**src/rtl/sn_api_arbiter.sv**
```systemverilog
// sn_api_arbiter: round-robin API grant arbiter per transmit window; SN_API_ARB_STATS_EN adds window statistics
module sn_api_arbiter #(
  parameter int P_NUM_NEURONS = 100,
  parameter int P_NUM_OUTPUTS = 3,
  parameter int P_NUM_REQ = P_NUM_NEURONS - P_NUM_OUTPUTS,
  parameter int P_IDX_BW = $clog2(P_NUM_NEURONS - P_NUM_OUTPUTS + 1),
  parameter int P_MAX_GRANTS = P_NUM_REQ
) (
  input  logic                 clk,
  input  logic                 rst_n,
  input  logic                 nc_transmit,
  input  logic [P_NUM_REQ-1:0] api_pending,
  input  logic [P_IDX_BW-1:0]  api_bus,
  output logic [P_NUM_REQ-1:0] api_granted,
  output logic                 api_vld,
  output logic                 tx_busy,
  output logic                 tx_done,
  output logic                 tx_overflow
`ifdef SN_API_ARB_STATS_EN
  ,
  output logic [P_IDX_BW:0]    stat_grants,
  output logic [P_IDX_BW:0]    stat_max_grants
`endif
);
  localparam int CW = P_IDX_BW + 1;
  localparam logic [1:0] S_IDLE = 2'd0, S_GRANT = 2'd1, S_DRAIN = 2'd2, S_DONE = 2'd3;
  localparam logic [CW-1:0] MAXG = CW'(P_MAX_GRANTS);
  logic [1:0] state;
  logic [P_IDX_BW-1:0] rr_ptr, ptr_nxt;
  logic [CW-1:0] grant_cnt;
  logic [P_NUM_REQ-1:0] eligible, hi, sel, onehot;
  // Prefer requesters at or above rr_ptr; fall back to the lowest one to wrap around.
  always_comb begin
    eligible = api_pending & ~api_granted;
    hi = eligible & ~((P_NUM_REQ'(1) << rr_ptr) - P_NUM_REQ'(1));
    sel = |hi ? hi : eligible;
    onehot = sel & (~sel + P_NUM_REQ'(1));
    ptr_nxt = rr_ptr;
    for (int i = 0; i < P_NUM_REQ; i++)
      if (onehot[i]) ptr_nxt = (i == P_NUM_REQ - 1) ? '0 : P_IDX_BW'(i + 1);
  end
  always_ff @(posedge clk or negedge rst_n)
    if (!rst_n) begin
      state <= S_IDLE;
      api_granted <= '0;
      api_vld <= 1'b0;
      tx_overflow <= 1'b0;
      rr_ptr <= '0;
      grant_cnt <= '0;
    end else begin
      case (state)
        S_IDLE: if (nc_transmit) begin
          state <= S_GRANT;
          tx_overflow <= 1'b0;
          grant_cnt <= '0;
        end
        S_GRANT: if (eligible == '0) begin
          api_granted <= '0;
          api_vld <= 1'b0;
          state <= S_DRAIN;
        end else if (grant_cnt < MAXG) begin
          api_granted <= onehot;
          api_vld <= 1'b1;
          rr_ptr <= ptr_nxt;
          grant_cnt <= grant_cnt + 1'b1;
        end else begin
          api_granted <= '0;
          api_vld <= 1'b0;
          tx_overflow <= 1'b1;
          state <= S_DRAIN;
        end
        S_DRAIN: state <= S_DONE;
        default: state <= S_IDLE;
      endcase
    end
  assign tx_busy = state != S_IDLE;
  assign tx_done = state == S_DONE;
`ifdef SN_API_ARB_STATS_EN
  always_ff @(posedge clk or negedge rst_n)
    if (!rst_n) begin
      stat_grants <= '0;
      stat_max_grants <= '0;
    end else if (state == S_DONE) begin
      stat_grants <= grant_cnt;
      if (grant_cnt > stat_max_grants) stat_max_grants <= grant_cnt;
    end
`ifndef SYNTHESIS
  always_ff @(posedge clk)
    if (rst_n && api_vld)
      assert (api_bus != '0 && !$isunknown(api_bus)) else $error("api_bus invalid while api_vld");
`endif
`else
  logic unused_bus;
  assign unused_bus = ^api_bus;
`endif
endmodule
```
**config.mk**
```make
export PLATFORM = asap7
export DESIGN_NAME = sn_api_arbiter
export DESIGN_NICKNAME = d
export VERILOG_FILES = /design/src/rtl/sn_api_arbiter.sv
export SDC_FILE = /design/constraint.sdc
export NUM_CORES = 1
export LEC_CHECK = 0
export ABC_AREA = 0
export BUFFER_PORTS_ARGS = -buffer_cell BUFx2_ASAP7_75t_R
export CAP_MARGIN = 20
export CORE_MARGIN = 1
export CORE_UTILIZATION = 62
export CORNER = BC
export CTS_CLUSTER_DIAMETER = 10
export DETAILED_ROUTE_END_ITERATION = 10
export GPL_ROUTABILITY_DRIVEN = 0
export GPL_TIMING_DRIVEN = 0
export PLACE_DENSITY_LB_ADDON = 0.2
export SLEW_MARGIN = 20
export SYNTH_ARGS = -nofsm -noshare
export SYNTH_HDL_FRONTEND = slang
export SYNTH_SLANG_ARGS = --single-unit
```
**constraint.sdc**
```tcl
# times in ps, capacitances in fF
create_clock -name clk -period 1545 [get_ports clk]
set_input_delay 77.25 -clock clk [delete_from_list [all_inputs] [get_ports clk]]
set_output_delay 77.25 -clock clk [all_outputs]
set_load 5 [all_outputs]
```
==> qor.yml, run 1 <==
run_status:
  status: "completed"
clock_network:
  htreeDepth: 4
  cts_buffer_depth: 2
  cts_setup_buffers: 0
  cts_tree: "done"
  root_buffer: "BUFx4"
  insertion_delay_ps: 68
  cts_resized: 0
  clkTransAtPathRegs_ps: 11
  cts_hold_buf: 0
  clock-sinks: 116
  cts_buffers: 17
setup_path:
  rrSetupSlack_ps: 792
  crit_family: "simple AND/OR/NAND/NOR gates"
  r2r-end: "rr_ptr[1]$_DFFE_PN0P_"
  r2r-start: "rr_ptr[3]$_DFFE_PN0P_"
  slowest_stage: "DFFASRHQNx1"
  endpoint_kind: "flop"
  worstPathRequired_ps: 1605
  start_kind: "flop"
  crit_chain: "BUFx6f, AO21x1, NAND3x1, OA211x2, INVx2, OR4x1, AND2x2, OR5x1, BUFx2, BUFx3, OR4x1, OA33x2, AND2x4, AND3x2, NAND2x2, NOR3x2, AND4x1, OR4x1, OR4x1, OR4x1, OA211x2, BUFx6f, BUFx3, OA21x2"
  reg2reg_depth: 24
  critPathBufInv: 6
  crit_type: "flop to flop"
  critPathArrivalTime_ps: 813
  cpPeakStageDelay_ps: 52
  critPathLaunch: "rr_ptr[3]$_DFFE_PN0P_"
  critPathMaxFanout: 10
  crit_path_frequent_cell: "OR4x1"
sta:
  fin_crit_sh_pct: 48.7
  finalSetupViolCount: 0
  whs_ps: 15.7
  period_needed_ps: 753
  clock.fmax_mhz: 1330
  finalMaxSlewViolations: 0
  hold_violations: 0
  fin_tns_setup_ps: 0
  finClkSkew_ps: 5.75
  rsz0062_at_grt: "no"
  slew_headroom_pct: 66.3
  max_slew.worst_pin.slew_ps: 108
placed_design:
  place_area_um2: 227
  place_inst: 2153
  hpwl_mm: 6.64
  io_buffers: 200
die:
  fp.dieH_um: 20.1
  initial_core_util_pct: 63.0
  die_w_um: 20.1
  ios: 208
  dieArea_um2: 403
  num_rows: 66
  coreArea_um2: 321
finish:
  area_delta_synth_final_pct: 14.4
  finalNonFillerCells: 2184
  fin_nets: 2147
  final_area_um2: 232
  antenna_cells: 0
  drive_above_1_share_pct: 33.3
  fillers: 1795
synth:
  avgSynthCellArea_um2: 0.119
  yosysSeqAreaShare_pct: 21.7
  async_flop_share_pct: 100
  syn-instance-count: 1704
  synth_cell_types: 57
  synth_flop_cell: "DFFASRHQNx1"
  synth_area_um2: 202
  synth-warning-count: 1
  yosys_register_bits: 116
detailed_routing:
  routed_wl_mm: 8.10
  first_pass_iters: 4
  wl_per_cell_um: 3.71
  drc_errors: 0
  viasPerCell: 9.77
  ant_nets: 0
  dr.first_iter.drc_count: 790
  wl_m4_mm: 1.93
  dr_wl_m3_mm: 3.38
  wl_m2_mm: 1.94
  vias: 21344
min_path:
  worstHoldPathType: "input pin to asynchronous set/reset pin"
power:
  vdd_drop_max_v: 0.00209
  power.leakage_nw: 145
  power_density_nw_per_um2: 6580
global_route:
  grt_util_all_layers_pct: 23.3
  grt_pass1_vias: 18308
  grt_max_degree: 48
  grt_pass1_wl_mm: 11.2
  overflow: 0
flow_run:
  cap_violations: 0
## flip-flops by register name, summed over array words and instances, names as in the netlist
name and flops:
tx_overflow 1, api_granted 97, rr_ptr 7, api_vld 1, state 2, grant_cnt 8
## how the worst max path moves through the flow
stage          cells after the start                          end
6_report                          24        rr_ptr[1]$_DFFE_PN0P_
4_1_cts                           24        rr_ptr[1]$_DFFE_PN0P_
3_5_place_dp                      24        rr_ptr[1]$_DFFE_PN0P_
3_3_place_gp                      24   api_granted[1]$_DFFE_PN0P_
2_1_floorplan                     24  api_granted[33]$_DFFE_PN0P_
5_1_grt                           24        rr_ptr[1]$_DFFE_PN0P_
## power breakdown
part	internal, mW	switching [mW]
combinational	0.491	0.781
clock	0.0786	0.0552
sequential	0.100	0.0161
total	0.670	0.853
## cell type report
class	count	area (um^2)	area share, %
flip-flops and latches	116	44.0	19.0
clock inverters	9	0.816	0.353
plain buffers	93	9.26	4.00
clock buffers	22	4.16	1.79
inverters	177	7.77	3.36
multi-input cells	1317	141	61.1
tie cells	116	5.07	2.19
repair buffers	202	15.2	6.58
well taps	132	3.85	1.66
## metal layers
metal / global-route usage [%] / vias up / share of wire [%]
M1: - / 6825 / -
M2: 46.2 / 10480 / 24
M3: 41.5 / 3194 / 42
M4: 15.9 / 717 / 24
M5: 10.9 / 112 / 8.3
M6: 0.419 / 16 / 1.4
M7: 1.79 / - / 0.88
## placed cells by master (no fill, tap or decap), types with 6 or more instances in the layout
cell	synthesis	final
BUFx2	41	242
NAND2x1	194	194
INVx1	175	175
DFFASRHQNx1	116	116
TIEHIx1	1	116
AND2x2	109	109
OR3x1	103	103
AO21x1	102	102
AND3x1	92	92
AND4x1	63	63
OA21x2	63	63
OR4x1	63	63
NOR2x1	53	53
OAI21x1	51	51
AO32x1	43	43
OR2x2	40	40
OAI22x1	38	38
NAND3x1	35	35
OA211x2	34	34
AOI21x1	34	34
AND5x1	29	29
OR5x1	26	26
AO22x2	26	26
BUFx3	24	25
BUFx6f	16	16
BUFx10	0	16
OA31x2	15	15
NOR3x1	13	13
AO31x2	11	11
AO22x1	10	10
BUFx4f	9	9
AND2x4	6	6
XNOR2x2	6	6
AND4x2	6	6
AND5x2	6	6
AOI22x1	6	6
## per-stage QoR
stage | utilization (%) | setup WS (ps) | power [mW]
global placement | 70.3 | 835 | 1.33
global route | 72.1 | 801 | 1.53
CTS | 72.1 | 824 | 1.47
finish | 72.1 | 792 | 1.52
detailed placement | 70.5 | 829 | 1.34
floorplan | - | 939 | 1.13
## worst register-to-register path, delay by kind of cell (launching register included)
| kind | cells | stage delay [ps] |
|---|---|---|
| and+or+nand+nor | 13 | 408 |
| DFF | 1 | 52 |
| buffers and inverters | 6 | 134 |
| AOI/OAI and AO/OA | 5 | 153 |
## cells by family after synthesis
group	synth area share, %
xor gates and xnor gates	0.641
other	0.0216
and+or+nand+nor	42.1
buffers and inverters	8.41
AOI/OAI and AO/OA	27.1
DFF	21.7
## cells in the mapped netlist (9+ instances only)
| master | number | area (um^2) |
|---|---|---|
| NAND2x1 | 194 | 17.0 |
| INVx1 | 175 | 7.65 |
| DFFASRHQNx1 | 116 | 44.0 |
| AND2x2 | 109 | 9.54 |
| OR3x1 | 103 | 9.01 |
| AO21x1 | 102 | 8.92 |
| AND3x1 | 92 | 8.05 |
| AND4x1 | 63 | 6.43 |
| OA21x2 | 63 | 6.43 |
| OR4x1 | 63 | 6.43 |
| NOR2x1 | 53 | 4.64 |
| OAI21x1 | 51 | 5.95 |
| AO32x1 | 43 | 5.02 |
| BUFx2 | 41 | 2.99 |
| OR2x2 | 40 | 3.50 |
| OAI22x1 | 38 | 5.54 |
| NAND3x1 | 35 | 5.61 |
| AOI21x1 | 34 | 3.97 |
| OA211x2 | 34 | 3.97 |
| AND5x1 | 29 | 3.38 |
| AO22x2 | 26 | 3.79 |
| OR5x1 | 26 | 3.03 |
| BUFx3 | 24 | 2.10 |
| BUFx6f | 16 | 2.33 |
| OA31x2 | 15 | 3.28 |
| NOR3x1 | 13 | 2.08 |
| AO31x2 | 11 | 2.57 |
| AO22x1 | 10 | 1.31 |
| BUFx4f | 9 | 1.05 |
Power figures use the tool's default switching activity.
==> run 2: changes to the inputs <==
- CORE_UTILIZATION: 62 -> 60
- clock period: 1545 -> 730 ps (I/O delays scaled with it)
==> qor.yml, run 2 (synthesis gave the netlist of run 1 again) <==
run_status:
  status: "complete, but fails checks"  # was completed
  failed_checks: "setup timing"
die:
  ios: 208  # unchanged
  num_rows: 67  # was 66
  coreArea_um2: 331  # was 321 um^2
  dieArea_um2: 415  # was 403 um^2
  initial_core_util_pct: 61.1  # was 63.0%
  die_w_um: 20.4  # was 20.1 um
  fp.dieH_um: 20.4  # was 20.1 um
sta:
  slew_headroom_pct: 70.0  # was 66.3%
  rsz0062_at_grt: "no"  # unchanged
  fin_tns_setup_ps: -54.6  # was 0 ps
  finClkSkew_ps: 5.02  # was 5.75 ps
  max_slew.worst_pin.slew_ps: 95.9  # was 108 ps
  fin_crit_sh_pct: 101  # was 48.7%
  period_needed_ps: 735  # was 753 ps
  clock.fmax_mhz: 1360  # was 1330 MHz
  hold_violations: 0  # unchanged
  finalMaxSlewViolations: 0  # unchanged
  whs_ps: 6.07  # was 15.7 ps
  finalSetupViolCount: 32  # was 0
  setup_ws_ps: -5.00  # was 792 ps
min_path:
  whs_path_depth: 5
  worstHoldPathType: "input pin to flop"  # was input pin to asynchronous set/reset pin
clock_network:
  root_buffer: "BUFx4"  # unchanged
  clock-sinks: 116  # unchanged
  htreeDepth: 4  # unchanged
  cts_setup_buffers: 0  # unchanged
  clkTransAtPathRegs_ps: 13  # was 11 ps
  cts_tree: "done"  # unchanged
  cts_buffers: 17  # unchanged
  insertion_delay_ps: 67  # was 68 ps
  cts_buffer_depth: 2  # unchanged
power:
  power_density_nw_per_um2: 13900  # was 6580 nW/um^2
  vdd_drop_max_v: 0.00479  # was 0.00209 V
  power.leakage_nw: 145  # about the same
  p_total_mw: 3.24  # was 1.52 mW
setup_path:
  critPathLaunch: "rr_ptr[3]$_DFFE_PN0P_"  # unchanged
  r2r-start: "rr_ptr[3]$_DFFE_PN0P_"  # unchanged
  rrSetupSlack_ps: -5  # was 792 ps
  endpoint_kind: "flop"  # unchanged
  start_kind: "flop"  # unchanged
  endpoint: "rr_ptr[4]$_DFFE_PN0P_"  # was rr_ptr[1]$_DFFE_PN0P_
  r2r-end: "rr_ptr[4]$_DFFE_PN0P_"  # was rr_ptr[1]$_DFFE_PN0P_
  critPathArrivalTime_ps: 794  # was 813 ps
  crit_type: "flop to flop"  # unchanged
  worstPathRequired_ps: 789  # was 1605 ps
  reg2reg_depth: 24  # unchanged
  critPathMaxFanout: 10  # unchanged
finish:
  area_delta_synth_final_pct: 15.0  # was 14.4%
  drive_above_1_share_pct: 33.7  # was 33.3%
  finish.utilization_pct: 70.3  # was 72.1%
  final_cell_mix: "BUFx2, NAND2x1, INVx1, DFFASRHQNx1, TIEHIx1"  # unchanged
  antenna_cells: 0  # unchanged
  fillers: 1890  # was 1,795
  largest_reg_flops: 97  # unchanged
  regMostFlops: "api_granted"  # unchanged
  fin_nets: 2153  # was 2,147
  reg.largest.list: "api_granted: 97 flops, grant_cnt: 8 flops, rr_ptr: 7 flops"  # unchanged
  final_common_cell: "BUFx2"  # unchanged
detailed_routing:
  wl_per_cell_um: 3.76  # was 3.71 um
  routed_wl_mm: 8.24  # was 8.10 mm
  dr.first_iter.drc_count: 718  # was 790
  drc_errors: 0  # unchanged
  viasPerCell: 9.83  # was 9.77
  vias: 21567  # was 21,344
  first_pass_iters: 4  # unchanged
  ant_nets: 0  # unchanged
global_route:
  overflow: 0  # unchanged
  grt_pass1_wl_mm: 11.3  # was 11.2 mm
  grt_pass1_vias: 18166  # was 18,308
  grt_util_all_layers_pct: 23.3  # about the same
  grt_max_degree: 48  # unchanged
placed_design:
  dp_slack_ps: 17.5  # was 829 ps
  hpwl_mm: 6.70  # was 6.64 mm
  io_buffers: 200  # unchanged
flow_run:
  cap_violations: 0  # unchanged
-- run 2: cell count changes in the layout (fill, tap and decap cells not counted), sizes merged --
cell,before,now
BUF,317,321
CKINVDC,0,3
-- run 2: worst min path at each step --
| stage | startpoint | endpoint | slack (ps) |
|---|---|---|---|
| 4_1_cts | api_pending[60] | api_granted[60]$_DFFE_PN0P_ | 2 |
| 5_1_grt | api_pending[12] | api_granted[12]$_DFFE_PN0P_ | 6 |
| 3_5_place_dp | grant_cnt[7]$_DFFE_PN0P_ | grant_cnt[7]$_DFFE_PN0P_ | 40 |
| 3_3_place_gp | grant_cnt[7]$_DFFE_PN0P_ | grant_cnt[7]$_DFFE_PN0P_ | 39 |
| 2_1_floorplan | rst_n | api_granted[0]$_DFFE_PN0P_ | 20 |
| 6_report | api_pending[12] | api_granted[12]$_DFFE_PN0P_ | 6 |
-- run 2: where the power goes --
part / switching, mW / internal (mW)
registers: 0.0341 / 0.212
clock network: 0.125 / 0.163
logic: 1.67 / 1.04
-- run 2: worst max-delay path: stages, from the launching register on --
cell and delay, ps:
DFFASRHQNx1 51, BUFx2 32, AND3x4 26, OAI21x1 10
OA211x2 29, OR5x1 47, OAI21x1 28, AND5x1 40
AND5x2 34, AND3x4 27, BUFx6f 20, BUFx12f 18
AO31x2 21, NAND2x1 9, AND5x1 31, NAND2x2 26
NOR3x2 28, AND4x2 27, OR4x1 34, OR4x1 32
OR4x1 37, OA211x2 28, BUFx6f 16, BUFx3 21
OA21x2 23
-- run 2: metal layers --
metal,routed length (um),track usage [%],up-vias
M7,10,0.274,-
M6,90,0,2
M5,735,11.9,103
M4,1940,14.5,724
M3,3440,41.8,3253
M2,2020,47.3,10648
M1,-,-,6837
-- run 2: area by class of cell --
class | count | area (um^2) | area share (%)
Multi-Input combinational cell | 1317 | 142 | 60.8
Inverter | 177 | 7.77 | 3.34
Clock buffer | 20 | 3.95 | 1.70
Tie cell | 116 | 5.07 | 2.18
Clock inverter | 12 | 1.75 | 0.751
Buffer | 93 | 9.26 | 3.97
Sequential cell | 116 | 44.0 | 18.9
Timing Repair Buffer | 208 | 15.7 | 6.73
Tap cell | 134 | 3.91 | 1.68
-- run 2: timing repair --
action                                 in CTS  in global routing
gates resized for setup                     0                  2
endpoints found under the hold margin      36                  0
hold buffers                                6                  0
setup endpoints to repair                   0                 59
-- run 2: metrics by stage --
| stage | instances | instance area (um^2) |
|---|---|---|
| 2_1_floorplan | 1819 | 208 |
| 3_3_place_gp | 2153 | 226 |
| 3_5_place_dp | 2155 | 227 |
| 4_1_cts | 2193 | 233 |
| 5_1_grt | 2193 | 233 |
| 6_report | 2193 | 233 |
